$ cat config.mk
export PLATFORM = ihp-sg13g2
export DESIGN_NAME = fetch_stage
export DESIGN_NICKNAME = d
export VERILOG_FILES = /design/src/rtl/fetch_stage_pkg.sv /design/src/rtl/fetch_stage_if_id_reg.sv /design/src/rtl/fetch_stage.sv
export SDC_FILE = /design/constraint.sdc
export NUM_CORES = 1
export LEC_CHECK = 0
export BUFFER_PORTS_ARGS = -buffer_cell sg13g2_buf_4
export CORE_ASPECT_RATIO = 1.5
export CORE_MARGIN = 24
export CORE_UTILIZATION = 50
export DETAILED_ROUTE_END_ITERATION = 6
export PLACE_DENSITY = 0.78
export SYNTH_ARGS = -nofsm -noshare
export SYNTH_HDL_FRONTEND = slang
export SYNTH_SLANG_ARGS = --single-unit
$ cat constraint.sdc
create_clock -name clk -period 4.7 [get_ports clk]
set_input_delay 0.94 -clock clk [delete_from_list [all_inputs] [get_ports clk]]
set_output_delay 0.94 -clock clk [all_outputs]
set_load 0.01 [all_outputs]
$ cat src/rtl/fetch_stage_pkg.sv
// Shared definitions for the fetch stage: FSM encoding, special instruction words
// and the opcode map shared with the UC decoder.
package fetch_stage_pkg;

   typedef enum logic [1:0] {
      BOOT = 2'd0,
      RUN  = 2'd1,
      HALT = 2'd2
   } fetchState_t;

   localparam logic [31:0] NOP_INSTR = 32'h0000_0000;
   localparam logic [5:0]  HALT_OP   = 6'b111111;

   localparam logic [5:0] OP_RTYPE = 6'b000000;
   localparam logic [5:0] OP_ADDI  = 6'b001000;
   localparam logic [5:0] OP_SLTI  = 6'b001010;
   localparam logic [5:0] OP_ANDI  = 6'b001100;
   localparam logic [5:0] OP_ORI   = 6'b001101;
   localparam logic [5:0] OP_BEQ   = 6'b000100;
   localparam logic [5:0] OP_LW    = 6'b100011;
   localparam logic [5:0] OP_SW    = 6'b101011;

   localparam logic [15:0] STALL_CNT_MAX = 16'hFFFF;

   function automatic logic [5:0] opcodeOf(input logic [31:0] instr);
      return instr[31:26];
   endfunction

   function automatic logic [31:0] alignWord(input logic [31:0] addr);
      return addr & 32'hFFFF_FFFC;
   endfunction

endpackage

$ cat src/rtl/fetch_stage_if_id_reg.sv
// IF/ID pipeline register: squash loads a bubble, hold keeps the current entry,
// otherwise the fetched {pc+4, instruction} is captured as a valid entry.
module if_id_reg #(
   parameter logic [31:0] NOP_INSTR = 32'h0000_0000
) (
   input  logic        clk,
   input  logic        rst,
   input  logic        hold,
   input  logic        squash,
   input  logic [31:0] nextPc4,
   input  logic [31:0] nextInstr,
   output logic [31:0] pc4,
   output logic [31:0] instr,
   output logic [5:0]  op,
   output logic        valid
);
   import fetch_stage_pkg::*;

   // NOTE: sequential state uses non-blocking assignments so every register
   // samples the pre-edge values regardless of process ordering.
   always_ff @(posedge clk or posedge rst) begin
      if (rst) begin
         pc4   <= 32'h0000_0000;
         instr <= NOP_INSTR;
         valid <= 1'b0;
      end else if (squash) begin
         pc4   <= 32'h0000_0000;
         instr <= NOP_INSTR;
         valid <= 1'b0;
      end else if (!hold) begin
         pc4   <= nextPc4;
         instr <= nextInstr;
         valid <= 1'b1;
      end
   end

   assign op = opcodeOf(instr);

endmodule

$ cat src/rtl/fetch_stage.sv
// Instruction-fetch stage with PC, BOOT/RUN/HALT control and the IF/ID register.
// Optional saturating stall counter built only when IF_PERF_CNT_EN is defined.
module fetch_stage #(
   parameter logic [31:0] RESET_PC  = 32'h0000_0000,
   parameter logic [5:0]  HALT_OP   = fetch_stage_pkg::HALT_OP,
   parameter logic [31:0] NOP_INSTR = fetch_stage_pkg::NOP_INSTR
) (
   input  logic        clk,
   input  logic        rst,
   input  logic        stall,
   input  logic        branch_taken,
   input  logic [31:0] branch_target,
   output logic [31:0] imem_addr,
   input  logic [31:0] imem_rdata,
   output logic [31:0] if_id_pc4,
   output logic [31:0] if_id_instr,
   output logic [5:0]  if_id_op,
   output logic        if_id_valid,
   output logic        halted
`ifdef IF_PERF_CNT_EN
   ,
   output logic [15:0] stall_cnt
`endif
);
   import fetch_stage_pkg::*;

   fetchState_t state;
   fetchState_t stateNext;
   logic [31:0] pc;
   logic [31:0] pcNext;
   logic [31:0] pcPlus4;
   logic        ifIdHold;
   logic        ifIdSquash;

   assign pcPlus4 = pc + 32'd4;   // modulo 2^32: 0xFFFF_FFFC wraps to 0

   always_ff @(posedge clk or posedge rst) begin
      if (rst) begin
         state <= BOOT;
         pc    <= RESET_PC;
      end else begin
         state <= stateNext;
         pc    <= pcNext;
      end
   end

   // NOTE: every output of this block gets a default first, so no path can
   // leave a signal unassigned and infer a latch.
   always_comb begin
      stateNext  = state;
      pcNext     = pc;
      ifIdHold   = 1'b0;
      ifIdSquash = 1'b0;
      unique case (state)
         BOOT: begin
            ifIdSquash = 1'b1;
            stateNext  = RUN;
         end
         RUN: begin
            if (branch_taken) begin
               pcNext     = alignWord(branch_target);
               ifIdSquash = 1'b1;
            end else if (stall) begin
               ifIdHold = 1'b1;
            end else begin
               pcNext = pcPlus4;
               if (opcodeOf(imem_rdata) == HALT_OP)
                  stateNext = HALT;
            end
         end
         HALT: begin
            ifIdSquash = 1'b1;
         end
         default: begin
            stateNext  = BOOT;
            ifIdSquash = 1'b1;
         end
      endcase
   end

   if_id_reg #(
      .NOP_INSTR (NOP_INSTR)
   ) u_if_id_reg (
      .clk       (clk),
      .rst       (rst),
      .hold      (ifIdHold),
      .squash    (ifIdSquash),
      .nextPc4   (pcPlus4),
      .nextInstr (imem_rdata),
      .pc4       (if_id_pc4),
      .instr     (if_id_instr),
      .op        (if_id_op),
      .valid     (if_id_valid)
   );

   assign imem_addr = pc;
   assign halted    = (state == HALT);

`ifdef IF_PERF_CNT_EN
   logic stallEvent;

   // A branch in the same cycle overrides the stall, so it is not counted.
   assign stallEvent = (state == RUN) && stall && !branch_taken;

   always_ff @(posedge clk or posedge rst) begin
      if (rst)
         stall_cnt <= 16'h0000;
      else if (stallEvent && stall_cnt != STALL_CNT_MAX)
         stall_cnt <= stall_cnt + 16'd1;
   end
`endif

endmodule

==> summary.md, run 1 <==
The run finished, with violations left. The checks that failed: fanout limit. The detailed router put a total of 12.7 mm of wire on Metal2. For the Metal2 track utilization from global routing, the log shows 0.243. Via count normalized by instance count: 6.33. Of all nets on the critical path, the largest fanout is 8. CTS placed an instance of sg13g2_buf_8 at the clock tree root. The area of the die was 0.0354 mm^2; the iteration count of the initial detailed-routing pass was 5. Setup slack on the critical path of the routed design comes to 2740 ps. The power per cell area came out at 174 mW/mm^2. The final layout contains routed wiring with a total length of 24.0 mm. The clock transition time at the flip-flop clock pins of the worst setup and hold paths is 30 ps. Tap insertion was completed with 0 tapcells. The effective utilization at floorplan is 0.513, and the worst slew slack as a fraction of its limit is 0.851. The utilization after layout came out at 0.666. The share of the cycle needed by the critical path after routing is 0.418, and the number of instances in the synthesized netlist is 605. The finished cells cover 0.0126 mm^2. The post-cts gate resize count came out at 0.

The worst hold path class was register to register. For the finished layout, the period the worst path requires is 1960 ps. Total power for the finished layout comes to 2.20 mW. The later pin in the worst-skew pair is clocked with a latency of 300 ps. Share of cells above drive strength 1: 0.247. The category of the most critical setup path was input port to register. For the wire length of the first global-routing pass, the log shows 36.4 mm. Across the VDD grid, the largest voltage drop is 0.00392 V.

The global routing stage identified its most utilized layer as Metal2. Counting flops and latches in the post-synthesis netlist gives 95. The detailed router finished its first iteration with 352 violations. The worst clock skew came out at 7.35 ps.

Detailed routing placed a total of 10.4 mm of wire on Metal3. Across all layers, the routed design uses 5,013 vias. Pin count of the biggest net entering global routing: 17. The tools report the final setup TNS as 0 ps. The global-route usage over all layers is 0.0920. In this run the static leakage power is 502 nW. The transition time at the pin with the least slew margin was 373 ps; the number of maximum-capacitance constraint violations was 0. The worst setup path is captured at a register. The Metal4 track demand over resource was 0.000761; the synthesized area per cell was 16.1 um^2. The tools report the number of DRC violations after detailed routing as 0.

STA puts the critical path data required time at 4860 ps. For the Metal3 track demand over resource in global routing, the log shows 0.136. The final hold violation count is 0.

TritonCTS built the clock tree. Based on the critical path, the design can be clocked at up to 510 MHz. The worst setup slack after placement was 2450 ps; the layout overhead on the synthesized area was 29.7%. Total standard cell area after synthesis: 0.00971 mm^2.

The logs give 861 for the final layout net count and 1 for the max-fanout violation count. Setup repair after global routing left no endpoint under its margin. The clock passes through at most 2 buffers. The area of the core is 0.0189 mm^2. 0 antenna diodes ended up in the layout.

For the via count of the first global-routing pass, the log shows 5,031. Clock tree synthesis inserted a total of 17 buffers. For the initial antenna violation count, the log shows 0. The tools report the element type at the critical path start as an input port.

The logs give 36 for the number of distinct library cells after synthesis and 4 for the H-tree depth. At the end of routability-driven placement, the weighted congestion stood at 0.595. The post-synthesis sequential area ratio is 0.479, and the final number of setup-violating endpoints is 0. The die is 162 um wide.

The total half-perimeter wirelength after legalization and detailed placement is 19.6 mm, and the row count is 44. Total count of max-transition violations in the final report: 0. Counting every sink on the clock net gives 95. The count of buffers from port buffering is 165. The routed length per placed instance was 30.2 um. The die is 219 um tall. The tools report the number of routed nets with antenna violations as 0.

In this run the post-CTS setup repair buffer count came out at 0. Summed over all nets, wire length on Metal4 after detailed routing comes to 906 um. 172 I/O pins were placed. The tools report the number of warnings printed during yosys synthesis as 1.

For the total global routing overflow, the log shows 0. The logs give 2130 ps for the arrival time reported for the critical path endpoint and 0.0118 mm^2 for the total placed instance area. The number of buffers inserted by hold repair at cts is 0.
[routing by layer]
metal   up-vias  share of wire
Metal5        -        0.00058
Metal4        4          0.038
Metal3      175           0.43
Metal2     2308           0.53
Metal1     2526              -
[stage by stage]
stage	std cells	hold slack [ps]
6_report	792	265
5_1_grt	792	280
4_1_cts	792	254
3_5_place_dp	774	263
3_3_place_gp	774	256
2_1_floorplan	608	246
[synthesized netlist by cell type (all sizes together)]
library cell   n  area [um^2]
a21o           8          102
a21oi         74          671
a221oi        14          203
a22oi          7         75.9
and2          34          308
and3           2         25.4
and4           6         87.1
buf           70          804
dfrbpq        95         4650
inv           16         94.3
mux2           3         54.4
nand2         39          283
nand2b        12          109
nand3         20          181
nand3b         5         63.5
nand4         13          142
nor2          75          552
nor2b          5         45.4
nor3          16          152
nor4          14          240
o21ai         42          381
or2            3         27.2
or3            1         12.7
or4            4         59.9
tielo          1         7.26
xnor2         17          247
xor2           9          131
[final timing paths]
path                                               start  cells after the start  slack [ps]                                 to
worst max register to register  imem_addr[4]$_DFFE_PP0P_                      6        2860    u_if_id_reg.pc4[25]$_DFFE_PP0P_
max in group asynchronous                            rst                      6        2780          imem_addr[25]$_DFFE_PP0P_
worst min-delay path                state[1]$_DFFE_PP0P_                      1         260               state[0]$_DFFE_PP0P_
worst min register to register      state[1]$_DFFE_PP0P_                      1         260               state[0]$_DFFE_PP0P_
min in group asynchronous                            rst                      2         900  u_if_id_reg.instr[15]$_DFFE_PP0P_
worst max-delay path                               stall                      8        2740    u_if_id_reg.pc4[18]$_DFFE_PP0P_
[kinds of logic (layout without fill, tap and decap cells)]
logic type / Yosys count / count (layout) / synth area share
AO/OA/AOI/OAI: 145 / 145 / 0.148
XOR/XNOR: 26 / 26 / 0.0389
buffers and inverters: 86 / 270 / 0.0925
flip-flops: 95 / 95 / 0.479
multiplexers: 3 / 3 / 0.00560
other: 1 / 4 / 0.000747
AND/OR/NAND/NOR: 249 / 249 / 0.236
[worst max-delay path: stages]
cell	delay, ps
sg13g2_buf_4	70
sg13g2_inv_1	110
sg13g2_buf_1	220
sg13g2_buf_1	210
sg13g2_buf_1	200
sg13g2_buf_1	200
sg13g2_o21ai_1	100
sg13g2_a21oi_1	90
[final cells by class]
cell class / count / area, um^2
Fill cell: 893 / 6330
Sequential cell: 95 / 4650
Tie cell: 4 / 29.0
Timing Repair Buffer: 236 / 2910
Multi-Input combinational cell: 423 / 4150
Clock buffer: 17 / 749
Clock inverter: 1 / 5.44
Inverter: 16 / 94.3
[flip-flops by register name (all words and copies together) (netlist names)]
name	cells
imem_addr	30
state	2
u_if_id_reg.pc4	30
u_if_id_reg.instr	32
u_if_id_reg.valid	1
[cell usage in the layout (no fill, tap or decap)]
| cell | n |
|---|---|
| sg13g2_nor2b_1 | 5 |
| sg13g2_xnor2_1 | 17 |
| sg13g2_and3_1 | 2 |
| sg13g2_nor2_1 | 73 |
| sg13g2_and2_1 | 34 |
| sg13g2_tielo | 4 |
| sg13g2_nand3b_1 | 5 |
| sg13g2_buf_1 | 71 |
| sg13g2_buf_4 | 165 |
| sg13g2_buf_16 | 16 |
| sg13g2_or4_1 | 3 |
| sg13g2_or3_1 | 1 |
| sg13g2_mux2_1 | 3 |
| sg13g2_nand2_1 | 39 |
| sg13g2_inv_1 | 15 |
| sg13g2_or4_2 | 1 |
| sg13g2_nor4_1 | 6 |
| sg13g2_nand4_1 | 13 |
| sg13g2_nand2b_1 | 12 |
| sg13g2_xor2_1 | 9 |
| sg13g2_nor3_2 | 1 |
| sg13g2_and4_1 | 6 |
| sg13g2_nand3_1 | 20 |
| sg13g2_a21oi_1 | 74 |
| sg13g2_nor4_2 | 8 |
| sg13g2_inv_4 | 1 |
| sg13g2_nor3_1 | 15 |
| sg13g2_or2_1 | 3 |
| sg13g2_a22oi_1 | 7 |
| sg13g2_o21ai_1 | 42 |
| sg13g2_a21o_1 | 8 |
| sg13g2_dfrbpq_1 | 95 |
| sg13g2_buf_8 | 1 |
| sg13g2_a221oi_1 | 14 |
| sg13g2_inv_2 | 1 |
| sg13g2_nor2_2 | 2 |
[where the power goes]
| part | switching, mW | internal (mW) | total [mW] |
|---|---|---|---|
| clock | 0.234 | 0.509 | 0.744 |
| combinational | 0.126 | 0.133 | 0.259 |
| sequential | 0.0411 | 1.15 | 1.19 |
| total | 0.402 | 1.80 | 2.20 |
(Power assumes the default switching activity.)
==> run 2, diff against run 1 <==
CORE_UTILIZATION = 48   (was 50)
clock period = 1.75 ns   (was 4.7 ns; I/O delays follow)
==> run 2 against run 1 <==
Against the previous run: the run still ends with fanout limit unresolved; clock skew up 1.6 ps; setup slack worse by 2600 ps; cell count up 1.9%; total power rose to 2.7 times the previous value; sequential cell count unchanged; final area up 0.99%; via count down 0.46%; utilization down 1.9 points; critical path type is now register to register.
==> summary.md, run 2 (same netlist as run 1, synthesis figures left out) <==
Metal4 track demand over resource: 0.00273 (was 0.000761). The tools report the peak supply drop as 0.00912 V (was 0.00392 V). The area of the core was 0.0197 mm^2 (was 0.0189 mm^2). The overall die width works out to 164 um (was 162 um). The flip-flop count of the largest register, all copies and words added is 32 (unchanged).

The tools report the effective utilization at floorplan as 0.494 (was 0.513). The filler cell count in the final layout came out at 986 (was 893). Failing checks: fanout limit (unchanged). For the area of the die, the log shows 0.0365 mm^2 (was 0.0354 mm^2).

Setup repair after global routing left no endpoint under its margin. The logs give 1 (unchanged) for the max-fanout violation count and 5,139 (was 5,031) for the via count of the first global-routing pass. The data required time at the worst endpoint is 1930 ps (was 4860 ps), and the highest cell delay on the worst timing path is 330 ps (was 220 ps). Count of non-filler cells in the finished layout: 807 (was 792).

Count of antenna diodes in the layout: 0 (unchanged). The number of routed nets with antenna violations is 0 (unchanged), and the row count is 45 (was 44). The run gives 0 ps (unchanged) as the final setup TNS. The worst slew slack as a fraction of its limit is 0.864 (was 0.851). Global-route usage over all layers: 0.0910 (was 0.0920). For the CTS buffer count, the log shows 17 (unchanged). The dominant cell type by count on the critical path is sg13g2_nand4_1 (was sg13g2_buf_1). For the pin count of the biggest net entering global routing, the log shows 17 (unchanged). For the vias after detailed routing, the log shows 4,990 (was 5,013).

Layout overhead on the synthesized area: 31.0% (was 29.7%). Iteration count of the initial detailed-routing pass: 4 (was 5). The final-layout worst hold slack is 236 ps (was 265 ps). The number of maximum-capacitance constraint violations was 0 (unchanged); the routed length per placed instance was 30.3 um (was 30.2 um). The vertical die dimension is 222 um (was 219 um). The summed area of non-filler cells in the final layout was 0.0127 mm^2 (was 0.0126 mm^2); the flip-flop and latch area was 0.00465 mm^2 (unchanged).

The share of the cycle needed by the critical path after routing is 0.893, and the count of buffers from port buffering is 165 (unchanged). TritonCTS built the clock tree. The run gives 8.94 ps (was 7.35 ps) as the worst clock skew. The number of DRC violations after detailed routing was 0 (unchanged). The number of buffers and inverters on the critical path is 1 (was 6), and the total half-perimeter wirelength after legalization and detailed placement is 19.9 mm (was 19.6 mm).

The run gives 300 ps (about the same) as the clock latency at the later pin of the worst-skew pair. Clock transition time at the flip-flop clock pins of the worst setup and hold paths: 30 ps (about the same). Commonest cells after routing, fill and taps aside: sg13g2_buf_4 (165), sg13g2_dfrbpq_1 (95), sg13g2_buf_1 (84), sg13g2_a21oi_1 (74), sg13g2_nor2_1 (73) (was sg13g2_buf_4 (165), sg13g2_dfrbpq_1 (95), sg13g2_a21oi_1 (74), sg13g2_nor2_1 (73), sg13g2_buf_1 (71)).

The final layout net count was 876 (was 861). The flow ran to the end, but the final reports show violations. The total area of multi-input combinational cells is 0.00416 mm^2 (was 0.00415 mm^2), and the number of DRC violations after detailed-routing iteration 0 is 365 (was 352).

Power per cell area: 465 mW/mm^2 (was 174 mW/mm^2). The logs give 24.4 mm (was 24.0 mm) for the final wirelength and 0.0120 mm^2 (was 0.0118 mm^2) for the total placed instance area. The cell class contributing the biggest share of worst-path delay was simple AND/OR/NAND/NOR gates (was buffers and inverters). The global routing's busiest layer was Metal2 (unchanged). The maximum count of clock buffers along a single path is 2 (unchanged).

Cell chosen for the clock root: sg13g2_buf_8 (unchanged). The tools report the element type at the critical path start as a register (was an input port). The critical-path cell with the highest stage delay was sg13g2_nand4_1 (was sg13g2_buf_1). The largest fanout of any net on the critical path is 7 (was 8), and the transition time at the pin with the least slew margin is 341 ps (was 373 ps). The number of clock sinks is 95 (unchanged), and the post-route minimum period is 1560 ps. Peak clock frequency supported by timing: 640 MHz. The wire length of the first global-routing pass is 37.0 mm (was 36.4 mm).

The tools report the H-tree depth as 4 (unchanged). The worst hold path class is input port to register (was register to register). Cell-by-cell listing of the critical path: nand4_1, buf_1, nor2_1, nand4_1, nor3_1, mux2_1 (was buf_4, inv_1, buf_1, buf_1, buf_1, buf_1, o21ai_1, a21oi_1). The leading cell type in the layout, fill and taps excluded is sg13g2_buf_4 (unchanged). Category of the most critical setup path: register to register (was input port to register). The final hold violation count is 0 (unchanged). For the initial antenna violation count, the log shows 0 (unchanged). The via count normalized by instance count works out to 6.18 (was 6.33). The number of placed cells counting well taps came out at 789 (was 774). The Metal2 track utilization from global routing was 0.233 (was 0.243); the final estimated routing congestion in global placement was 0.570 (was 0.595).

The run gives 0 (unchanged) as the count of inserted tapcells. The logs give 1740 ps (was 2130 ps) for the arrival time reported for the critical path endpoint and 0 (unchanged) for the total count of max-transition violations in the final report. The register with the most flip-flops is u_if_id_reg.instr (unchanged). The tools report the final number of setup-violating endpoints as 0 (unchanged).

The share of cells above drive strength 1 is 0.248 (was 0.247). Endpoint type of the worst setup path: a register (unchanged). For the Metal3 track demand over resource in global routing, the log shows 0.139 (was 0.136).

The total global routing overflow is 0 (unchanged). The top-level I/O count is 172 (unchanged), and the reported leakage power is 534 nW (was 502 nW).
## run 2: cell count changes in the layout (fill, tap and decap cells not counted)
| cell | before | now |
|---|---|---|
| sg13g2_buf_1 | 71 | 84 |
| sg13g2_buf_2 | 0 | 2 |
| sg13g2_inv_1 | 15 | 14 |
| sg13g2_inv_2 | 1 | 2 |
| sg13g2_nor4_1 | 6 | 5 |
| sg13g2_nor4_2 | 8 | 9 |
## run 2: metal layers
layer,routed length (um),vias to the layer above
Metal5,0,-
Metal2,12300,2250
Metal4,1320,0
Metal1,-,2552
Metal3,10900,188
## run 2: cell type report
cell class | count | share of cell area
multi-input combinational | 423 | 0.327
clock buffer | 17 | 0.0589
sequential | 95 | 0.366
timing repair buffer | 251 | 0.238
clock inverter | 1 | 0.000428
tie | 4 | 0.00228
inverter | 16 | 0.00756
## run 2: path summary, 6_finish.rpt
check                                    startpoint                               to  slack (ps)  cells past startpoint
min                               branch_target[18]        imem_addr[18]$_DFFE_PP0P_         240                      3
max reg2reg                imem_addr[2]$_DFFE_PP0P_        imem_addr[31]$_DFFE_PP0P_         190                      6
min in group asynchronous                       rst  u_if_id_reg.pc4[28]$_DFFE_PP0P_         320                      2
max                        imem_addr[2]$_DFFE_PP0P_        imem_addr[31]$_DFFE_PP0P_         190                      6
max in group asynchronous                       rst         imem_addr[6]$_DFFE_PP0P_         880                      4
min reg2reg                    state[1]$_DFFE_PP0P_             state[0]$_DFFE_PP0P_         290                      1
## run 2: per-stage QoR
stage | setup slack [ps] | power [mW] | util
finish | 187 | 5.91 | 0.646
global route | 55.9 | 6.12 | 0.646
CTS | 110 | 5.96 | 0.646
detailed placement | 145 | 3.94 | 0.608
global placement | 241 | 3.92 | 0.608
floorplan | 362 | 3.57 | -
## run 2: repair_timing
item                       in CTS  in global routing
gates resized for setup         0                  1
setup endpoints to repair       0                  1
hold endpoints to repair        0                  0
setup buffers                   0                  0
hold buffers                    0                  0
## run 2: report_power, final
part	internal (mW)	total, mW	switching (mW)
clock network	1.37	1.99	0.624
logic	0.365	0.715	0.351
registers	3.10	3.20	0.107
total	4.83	5.91	1.08
## run 2: worst min-delay path, cell delays in order
cell and delay (ps):
sg13g2_buf_4 60, sg13g2_nor2_1 60, sg13g2_a221oi_1 40
